### src/rtl/l1_mem_arbiter_pkg.sv
// Shared widths and FSM encodings for the L1 memory arbiter.
// Optional build macro: ARB_ROUND_ROBIN_EN (round-robin instead of D-side priority).
`ifndef IMEM_BLOCK_ADDR_SIZE
`define IMEM_BLOCK_ADDR_SIZE 8
`endif
`ifndef IBLOCK_SIZE_BITS
`define IBLOCK_SIZE_BITS 128
`endif

package l1_mem_arbiter_pkg;

    localparam int ARB_ADDR_W  = `IMEM_BLOCK_ADDR_SIZE;
    localparam int ARB_BLOCK_W = `IBLOCK_SIZE_BITS;

    typedef enum logic [1:0] {
        ST_IDLE    = 2'd0,
        ST_IC_BUSY = 2'd1,
        ST_DC_BUSY = 2'd2,
        ST_RELEASE = 2'd3
    } arb_state_e;

endpackage

### src/rtl/l1_mem_arbiter.sv
// Arbitrates I-cache refills and D-cache refills/write-backs onto one memory port.
// ARB_ROUND_ROBIN_EN selects alternating grants; default gives the D-side priority.
module l1_mem_arbiter
    import l1_mem_arbiter_pkg::*;
#(
    parameter int ADDR_W  = `IMEM_BLOCK_ADDR_SIZE,
    parameter int BLOCK_W = `IBLOCK_SIZE_BITS
) (
    input  logic               clock,
    input  logic               reset,
    input  logic               ic_req,
    input  logic [ADDR_W-1:0]  ic_addr,
    output logic               ic_ready,
    output logic [BLOCK_W-1:0] ic_rdata,
    input  logic               dc_req,
    input  logic               dc_we,
    input  logic [ADDR_W-1:0]  dc_addr,
    input  logic [BLOCK_W-1:0] dc_wdata,
    output logic               dc_ready,
    output logic [BLOCK_W-1:0] dc_rdata,
    output logic               mem_ren,
    output logic               mem_wen,
    output logic [ADDR_W-1:0]  mem_addr,
    output logic [BLOCK_W-1:0] mem_wdata,
    input  logic               mem_ready,
    input  logic [BLOCK_W-1:0] mem_rdata
);

    arb_state_e         state_q, state_d;
    logic [ADDR_W-1:0]  addr_q;
    logic [BLOCK_W-1:0] wdata_q;
    logic               we_q;
    logic               ic_ready_q, dc_ready_q;
    logic [BLOCK_W-1:0] ic_rdata_q, dc_rdata_q;
    logic               grant_ic, grant_dc;
    logic               idle, ic_done, dc_done;

    assign idle    = (state_q == ST_IDLE);
    assign ic_done = (state_q == ST_IC_BUSY) && mem_ready;
    assign dc_done = (state_q == ST_DC_BUSY) && mem_ready;

`ifdef ARB_ROUND_ROBIN_EN
    // last_dc_q=0 means IC was granted last, so a tie goes to DC
    logic last_dc_q;

    always_ff @(posedge clock or negedge reset) begin
        if (!reset) begin
            last_dc_q <= 1'b0;
        end else if (idle && (ic_req || dc_req)) begin
            last_dc_q <= grant_dc;
        end
    end

    assign grant_dc = dc_req && (!ic_req || !last_dc_q);
`else
    assign grant_dc = dc_req;
`endif
    assign grant_ic = ic_req && !grant_dc;

    always_ff @(posedge clock or negedge reset) begin
        if (!reset) begin
            state_q <= ST_IDLE;
        end else begin
            state_q <= state_d;
        end
    end

    always_comb begin
        state_d = state_q;
        unique case (state_q)
            ST_IDLE: begin
                if (grant_dc) begin
                    state_d = ST_DC_BUSY;
                end else if (grant_ic) begin
                    state_d = ST_IC_BUSY;
                end
            end
            ST_IC_BUSY, ST_DC_BUSY: begin
                if (mem_ready) begin
                    state_d = ST_RELEASE;
                end
            end
            ST_RELEASE: state_d = ST_IDLE;
            default:    state_d = ST_IDLE;
        endcase
    end

    always_comb begin
        mem_ren = 1'b0;
        mem_wen = 1'b0;
        unique case (state_q)
            ST_IC_BUSY: mem_ren = 1'b1;
            ST_DC_BUSY: begin
                mem_ren = !we_q;
                mem_wen = we_q;
            end
            default: ;
        endcase
    end

    always_ff @(posedge clock or negedge reset) begin
        if (!reset) begin
            addr_q     <= '0;
            wdata_q    <= '0;
            we_q       <= 1'b0;
            ic_ready_q <= 1'b0;
            dc_ready_q <= 1'b0;
            ic_rdata_q <= '0;
            dc_rdata_q <= '0;
        end else begin
            ic_ready_q <= ic_done;
            dc_ready_q <= dc_done;
            if (idle && grant_dc) begin
                addr_q  <= dc_addr;
                wdata_q <= dc_wdata;
                we_q    <= dc_we;
            end else if (idle && grant_ic) begin
                addr_q <= ic_addr;
                we_q   <= 1'b0;
            end
            if (ic_done) begin
                ic_rdata_q <= mem_rdata;
            end
            if (dc_done) begin
                dc_rdata_q <= mem_rdata;
            end
        end
    end

    assign mem_addr  = addr_q;
    assign mem_wdata = wdata_q;
    assign ic_ready  = ic_ready_q;
    assign dc_ready  = dc_ready_q;
    assign ic_rdata  = ic_rdata_q;
    assign dc_rdata  = dc_rdata_q;

endmodule
### config.mk
export PLATFORM = asap7
export DESIGN_NAME = l1_mem_arbiter
export DESIGN_NICKNAME = d
export VERILOG_FILES = /design/src/rtl/l1_mem_arbiter_pkg.sv /design/src/rtl/l1_mem_arbiter.sv
export SDC_FILE = /design/constraint.sdc
export NUM_CORES = 1
export LEC_CHECK = 0
export BUFFER_PORTS_ARGS = -buffer_cell BUFx2_ASAP7_75t_R
export CAP_MARGIN = 40
export CORE_AREA = 1.5 1.5 23.8 24
export CORNER = BC
export CTS_CLUSTER_SIZE = 20
export DETAILED_ROUTE_END_ITERATION = 8
export DIE_AREA = 0 0 25.3 25.5
export HOLD_SLACK_MARGIN = 6.0
export PLACE_DENSITY = 0.81
export SLEW_MARGIN = 0
export SYNTH_ARGS = -nofsm -noshare
export SYNTH_HDL_FRONTEND = slang
export SYNTH_SLANG_ARGS = --single-unit
### constraint.sdc
# times in ps, capacitances in fF
create_clock -name clock -period 350 [get_ports clock]
set_input_delay 52.5 -clock clock [delete_from_list [all_inputs] [get_ports clock]]
set_output_delay 52.5 -clock clock [all_outputs]
set_load 3 [all_outputs]
==> metrics.txt, run 1 <==
clock slew seen by the registers of the worst setup and hold paths 20 ps; critical path class flip-flop to flip-flop; # IOs 674; clock buffer count from CTS 23; Yosys cell types 22; final core occ 0.688; most common cell in the synthesized netlist INVx1; Avg Synthesized Cell Area 0.147 sq um; top post-synthesis cells by area DFFASRHQNx1 (59%), OA21x2 (11%), OR3x1 (8.8%); PD cells 26,800 nW/um^2; worst reg-to-reg path cell count 4; M2 Routed Length 2220 um; CP max stage cell DFFASRHQNx1; ANT nets after route 0; die span in y 25.5 um; Row Count 82; # setup viols final 0; crit path launch type flip-flop; fin. max-slew vios 0; WHS Endpoint dc_rdata[44]; Commonest cells post-synth INVx1 (405), DFFASRHQNx1 (397), OA21x2 (265); Clock Path Buffers 3; YS warnings 1; r2r setup slk 58 ps; total number of vias 21,700; largest net degree at the start of global routing 115; M3 routed WL 3690 um; Crit. End Element flip-flop; biggest cell delay along the critical path 60 ps; Setup TNS 0 ps; Post-synth ARST share 1.00; area leader, netlist DFFASRHQNx1; Final min period 292 ps; worst reg2reg endpoint ic_rdata[80]; Clock Sinks 397; Worst EP arrival 344 ps; CTS HTree Levels 1; die area 645 sq um; number of port buffers 673; DR iter-0 viols 628; Via-to-Cell Ratio 7.05; Die Width 25.3 um; Cell Area, Synth 254 sq um; RSZ-0062 raised after global routing no; max-cap violations 0; synthesized flop and latch total 397; share of layout cells above drive strength 1 0.448; Critical Path RT 402 ps; Max Freq 3.43 GHz; peak supply drop 10.4 mV; core area 493 sq um; top-area cell type share of the netlist area 0.592; global-route wire length before repair 11,700 um; length of routed M4 wiring 1620 um; register area share after synthesis 0.592; GR Overflow Total 0; Detail Placement HPWL 5910 um; hold depth 3; residual DRC count 0; Syn-to-layout area delta 33.2%; final worst path period share 0.833; number of diodes 0; status finished, final reports clean; Static Leak 161 nW; Max-Slew Margin vs Limit 0.0411; hold path start mem_rdata[44]; Hold Crit Class input pin to flip-flop; Reg2Reg Launch Point state_q[0]; Tot GR Track Use 0.144; CP Max Fanout 73; CTS tree built; CP Cell Sequence INVx1 -> AND3x4 -> BUFx6f -> OA21x2; Syn Inst Count 1,729; Final Power 9.06 mW; layout net count 3,187; vias in the first global route 19,500; Starting Density 0.516; Fin. Hold Viols 0; clk root buf BUFx8; Clock Skew 7.78 ps; Routed WL 8090 um; RePlAce Congestion 0.628; Clock Latency Late Sink 72 ps; Pre-antenna DRT Iters 4; Slew @ Worst Pin 307 ps; Primary FF master, synth DFFASRHQNx1; per-cell routed wire length 2.63 um
## power by group
| part | internal (mW) | total (mW) | switching, mW |
|---|---|---|---|
| Sequential | 2.98 | 3.25 | 0.276 |
| Combinational | 2.02 | 4.65 | 2.63 |
| Clock | 0.584 | 1.16 | 0.578 |
## cell type report
type	instances	area (sq um)
Clock inverter	1	0.146
Tap cell	164	4.78
Clock buffer	25	7.19
Sequential cell	397	150
Inverter	406	17.8
Multi-Input combinational cell	808	75.8
Tie cell	397	17.4
Fill cell	2224	154
Timing Repair Buffer	876	65.3
## per-layer routing
layer	GRT usage	share of wire	vias to the layer above
M1	-	-	7305
M2	0.298	0.27	11400
M3	0.279	0.46	2487
M4	0.0842	0.20	466
M5	0.0531	0.069	6
M6	0	0.00049	0
M7	0	0	-
## worst max-delay path: cells and delay by family (launching register included)
family	cells	cell delay, ps
and+or+nand+nor	1	46
AOI/OAI and AO/OA	1	25
DFF	1	60
buffers and inverters	2	64
## cells in the final DEF, fill, tap and decap left out, drive strengths merged, types with 9 or more instances in the layout
| master | Yosys | layout |
|---|---|---|
| BUF | 117 | 901 |
| INV | 406 | 407 |
| DFFASRHQN | 397 | 397 |
| TIEHI | 1 | 397 |
| OA21 | 265 | 265 |
| OR3 | 256 | 256 |
| AO21 | 130 | 130 |
| AND2 | 128 | 128 |
| NAND2 | 10 | 10 |
| AOI22 | 9 | 9 |
## how the worst max path moves through the flow
stage | start | to | slack, ps | depth (start not counted)
2_1_floorplan | state_q[0] | mem_ren | 153 | 5
3_3_place_gp | state_q[1] | mem_wdata[17] | 106 | 5
3_5_place_dp | state_q[1] | mem_wdata[7] | 103 | 5
4_1_cts | state_q[0] | mem_ren | 53 | 4
5_1_grt | state_q[0] | ic_rdata[76] | 66 | 4
6_report | state_q[0] | ic_rdata[80] | 58 | 4
## timing repair
action,CTS,global route
resized for setup,0,0
setup buffers,0,0
hold buffers,160,10
hold endpoints to repair,207,11
## stage by stage
| step | instances | area [sq um] | hold WS, ps | setup slack [ps] |
|---|---|---|---|---|
| 3_5_place_dp | 2877 | 319 | 39.0 | 103 |
| 3_3_place_gp | 2877 | 319 | 38.4 | 106 |
| 5_1_grt | 3074 | 339 | 6.09 | 66.1 |
| 2_1_floorplan | 2125 | 272 | 35.6 | 153 |
| 4_1_cts | 3063 | 338 | 6.08 | 53.5 |
| 6_report | 3074 | 339 | 6.07 | 58.3 |
## kinds of logic (layout without fill, tap and decap cells)
logic type,count (synthesis),after routing,synth area share
buf+inv,523,1308,0.110
simple gates,401,401,0.140
flops,397,397,0.592
other cells,1,397,0.000172
compound gates,407,407,0.158
## flip-flops by register name (all words and copies together) (netlist names)
signal	flops
we_q	1
state_q	2
ic_rdata	128
dc_ready	1
dc_rdata	128
ic_ready	1
mem_addr	8
mem_wdata	128
(Power assumes the default switching activity.)
==> run 2, diff against run 1 <==
--- a/config.mk
+++ b/config.mk
@@ -5,15 +5,16 @@
 export SDC_FILE = /design/constraint.sdc
 export NUM_CORES = 1
 export LEC_CHECK = 0
+export ABC_AREA = 1
 export BUFFER_PORTS_ARGS = -buffer_cell BUFx2_ASAP7_75t_R
 export CAP_MARGIN = 40
-export CORE_AREA = 1.5 1.5 23.8 24
+export CORE_AREA = 1.5 1.5 25.3 25.5
 export CORNER = BC
 export CTS_CLUSTER_SIZE = 20
 export DETAILED_ROUTE_END_ITERATION = 8
-export DIE_AREA = 0 0 25.3 25.5
+export DIE_AREA = 0 0 26.8 27
 export HOLD_SLACK_MARGIN = 6.0
-export PLACE_DENSITY = 0.81
+export PLACE_DENSITY = 0.78
 export SLEW_MARGIN = 0
 export SYNTH_ARGS = -nofsm -noshare
 export SYNTH_HDL_FRONTEND = slang
==> constraint.sdc (replaced) <==
# times in ps, capacitances in fF
create_clock -name clock -period 245 [get_ports clock]
set_input_delay 36.75 -clock clock [delete_from_list [all_inputs] [get_ports clock]]
set_output_delay 36.75 -clock clock [all_outputs]
set_load 3 [all_outputs]
==> run 2 against run 1 <==
Compared with the run above: the run now ends with max-slew violations, negative setup slack unresolved; routed wire length rose by 19%; sequential share of layout area fell by 6.9 points; core utilization rose by 2.3 points; total power rose by 56%; die area rose by 12%; non-clock buffer count rose by 690; via count rose by 17%; cell area rose by 18%; first-iteration DRC count fell by 17%; flip-flop and latch count did not move; clock skew fell by 1.7 ps; synthesized cell count rose by 6.2%.
==> metrics.txt, run 2 <==
failing checks max-slew violations, negative setup slack; Commonest cells post-synth INVx1 (528), DFFASRHQNx1 (397), OAI21x1 (283); GR Overflow Total 0; area leader, netlist DFFASRHQNx1; Clock Latency Late Sink 69 ps; Final WS setup -32.6 ps; worst reg2reg endpoint mem_wdata[43]; Cell Area, Synth 263 sq um; Slew @ Worst Pin 324 ps; Via-to-Cell Ratio 6.46; Syn Inst Count 1,837; final worst path period share 1.13; most frequent cells in the layout BUFx2 (1,502), INVx1 (528), DFFASRHQNx1 (397), TIEHIx1 (397), OAI21x1 (283); top post-synthesis cells by area DFFASRHQNx1 (57%), OAI21x1 (13%), INVx1 (8.8%); Worst Setup EP mem_wdata[43]; share of layout cells above drive strength 1 0.430; layout net count 4,014; worst reg-to-reg path cell count 7; number of port buffers 673; # IOs 674; Worst EP arrival 335 ps; DR iter-0 viols 520; Pre-antenna DRT Iters 5; Final min period 278 ps; per-cell routed wire length 2.46 um; Primary FF master, synth DFFASRHQNx1; length of routed M4 wiring 1590 um; r2r setup slk -33 ps; largest net degree at the start of global routing 114; Clock Skew 6.11 ps; Max-Slew Margin vs Limit -0.0125; global-route wire length before repair 12,800 um; most common cell after layout, fill and taps aside BUFx2; clock buffer count from CTS 23; die span in y 27 um; Die Width 26.8 um; synthesized flop and latch total 397; # setup viols final 45; crit path launch type flip-flop; core area 565 sq um; CP Cell Sequence BUFx3 -> NAND2x2 -> NOR2x2 -> BUFx24 -> NOR2x1 -> AO21x1 -> BUFx2; Static Leak 181 nW; Row Count 88; CP Max Fanout 113; Detail Placement HPWL 5890 um; biggest cell delay along the critical path 44 ps; peak supply drop 12.8 mV; Fin. Hold Viols 0; clk root buf BUFx8; total number of vias 25,200; PD cells 35,300 nW/um^2; register area share after synthesis 0.573; Reg2Reg Launch Point state_q[1]; clock slew seen by the registers of the worst setup and hold paths 13 ps; Crit. End Element flip-flop; Worst setup startpoint state_q[1]; Starting Density 0.465; Tot GR Track Use 0.139; Max Freq 3.60 GHz; Clock Sinks 397; fin. max-slew vios 8; Syn-to-layout area delta 52.9%; YS warnings 1; status finished with violations; ANT nets after route 0; CP max stage cell DFFASRHQNx1; RePlAce Congestion 0.612; CTS tree built; Post-synth ARST share 1.00; top-area cell type share of the netlist area 0.573; Hold Crit Class input pin to async pin; Clock Path Buffers 3; Yosys cell types 20; most common cell in the synthesized netlist INVx1; Routed WL 9610 um; CP bufs+invs 3; Critical Path RT 303 ps; die area 724 sq um; M2 Routed Length 2410 um; CP top delay family buffers and inverters; final core occ 0.711; CP Depth 7; CTS HTree Levels 1; number of diodes 0; Final Power 14.2 mW; Avg Synthesized Cell Area 0.143 sq um; M3 routed WL 4810 um; critical path class flip-flop to flip-flop; residual DRC count 0; vias in the first global route 22,300; max-cap violations 0
run 2: worst reg2reg max path: stages, from the launching register on:
cell and delay [ps]:
DFFASRHQNx1 44, BUFx3 22, NAND2x2 13, NOR2x2 17
BUFx24 27, NOR2x1 109, AO21x1 19, BUFx2 14
run 2: worst min path at each step:
stage	end	start	slack (ps)	cells after the start
CTS	dc_rdata[47]	mem_rdata[47]	-21	3
global placement	mem_addr[2]	mem_addr[2]	45	3
detailed placement	mem_addr[4]	mem_addr[4]	46	3
floorplan	dc_rdata[0]	reset	20	0
finish	mem_wdata[69]	reset	6	1
global route	mem_wdata[69]	reset	4	1
run 2: cell type report:
class / instances / area, sq um
Fill cell: 2099 / 163
Sequential cell: 397 / 150
Timing Repair Buffer: 1566 / 117
Multi-Input combinational cell: 821 / 80.9
Inverter: 530 / 23.2
Tie cell: 397 / 17.4
Clock buffer: 24 / 7.17
Tap cell: 176 / 5.13
run 2: repair_timing:
item	CTS	global route
endpoints found under the setup margin	1	38
setup buffers	2	2
hold buffers	618	213
hold endpoints to repair	467	102
resized for setup	0	7
pin swaps	0	0
run 2: cells by family after synthesis:
logic type / share of synthesized area
AO/OA/AOI/OAI: 0.170
XOR/XNOR: 0.000611
buffers and inverters: 0.120
flip-flops: 0.573
other: 0.000167
AND/OR/NAND/NOR: 0.136
run 2: report_power, final:
part / switching (mW) / total [mW] / internal (mW) / leakage [nW]
sequential: 0.616 / 4.67 / 4.05 / 45.1
combinational: 4.59 / 7.83 / 3.24 / 128
clock: 0.828 / 1.66 / 0.833 / 7.21
total: 6.04 / 14.2 / 8.13 / 181
run 2: through the flow:
stage	setup TNS (ps)	setup slack, ps	cells	hold WS, ps	area, sq um
floorplan	0	82.3	2233	19.8	280
global placement	0	43.8	3052	44.8	333
detailed placement	0	33.4	3052	45.6	333
CTS	0	6.24	3696	-21.4	385
global route	-7.72	-2.56	3911	3.96	401
finish	-840	-32.6	3911	5.70	401
run 2: per-layer routing:
layer | global-route usage | vias to the layer above | share of wire
M7 | 0 | - | 0.00010
M2 | 0.259 | 13000 | 0.25
M5 | 0.0594 | 4 | 0.082
M6 | 0 | 2 | 0
M1 | - | 8707 | -
M4 | 0.0692 | 655 | 0.17
M3 | 0.294 | 2880 | 0.50
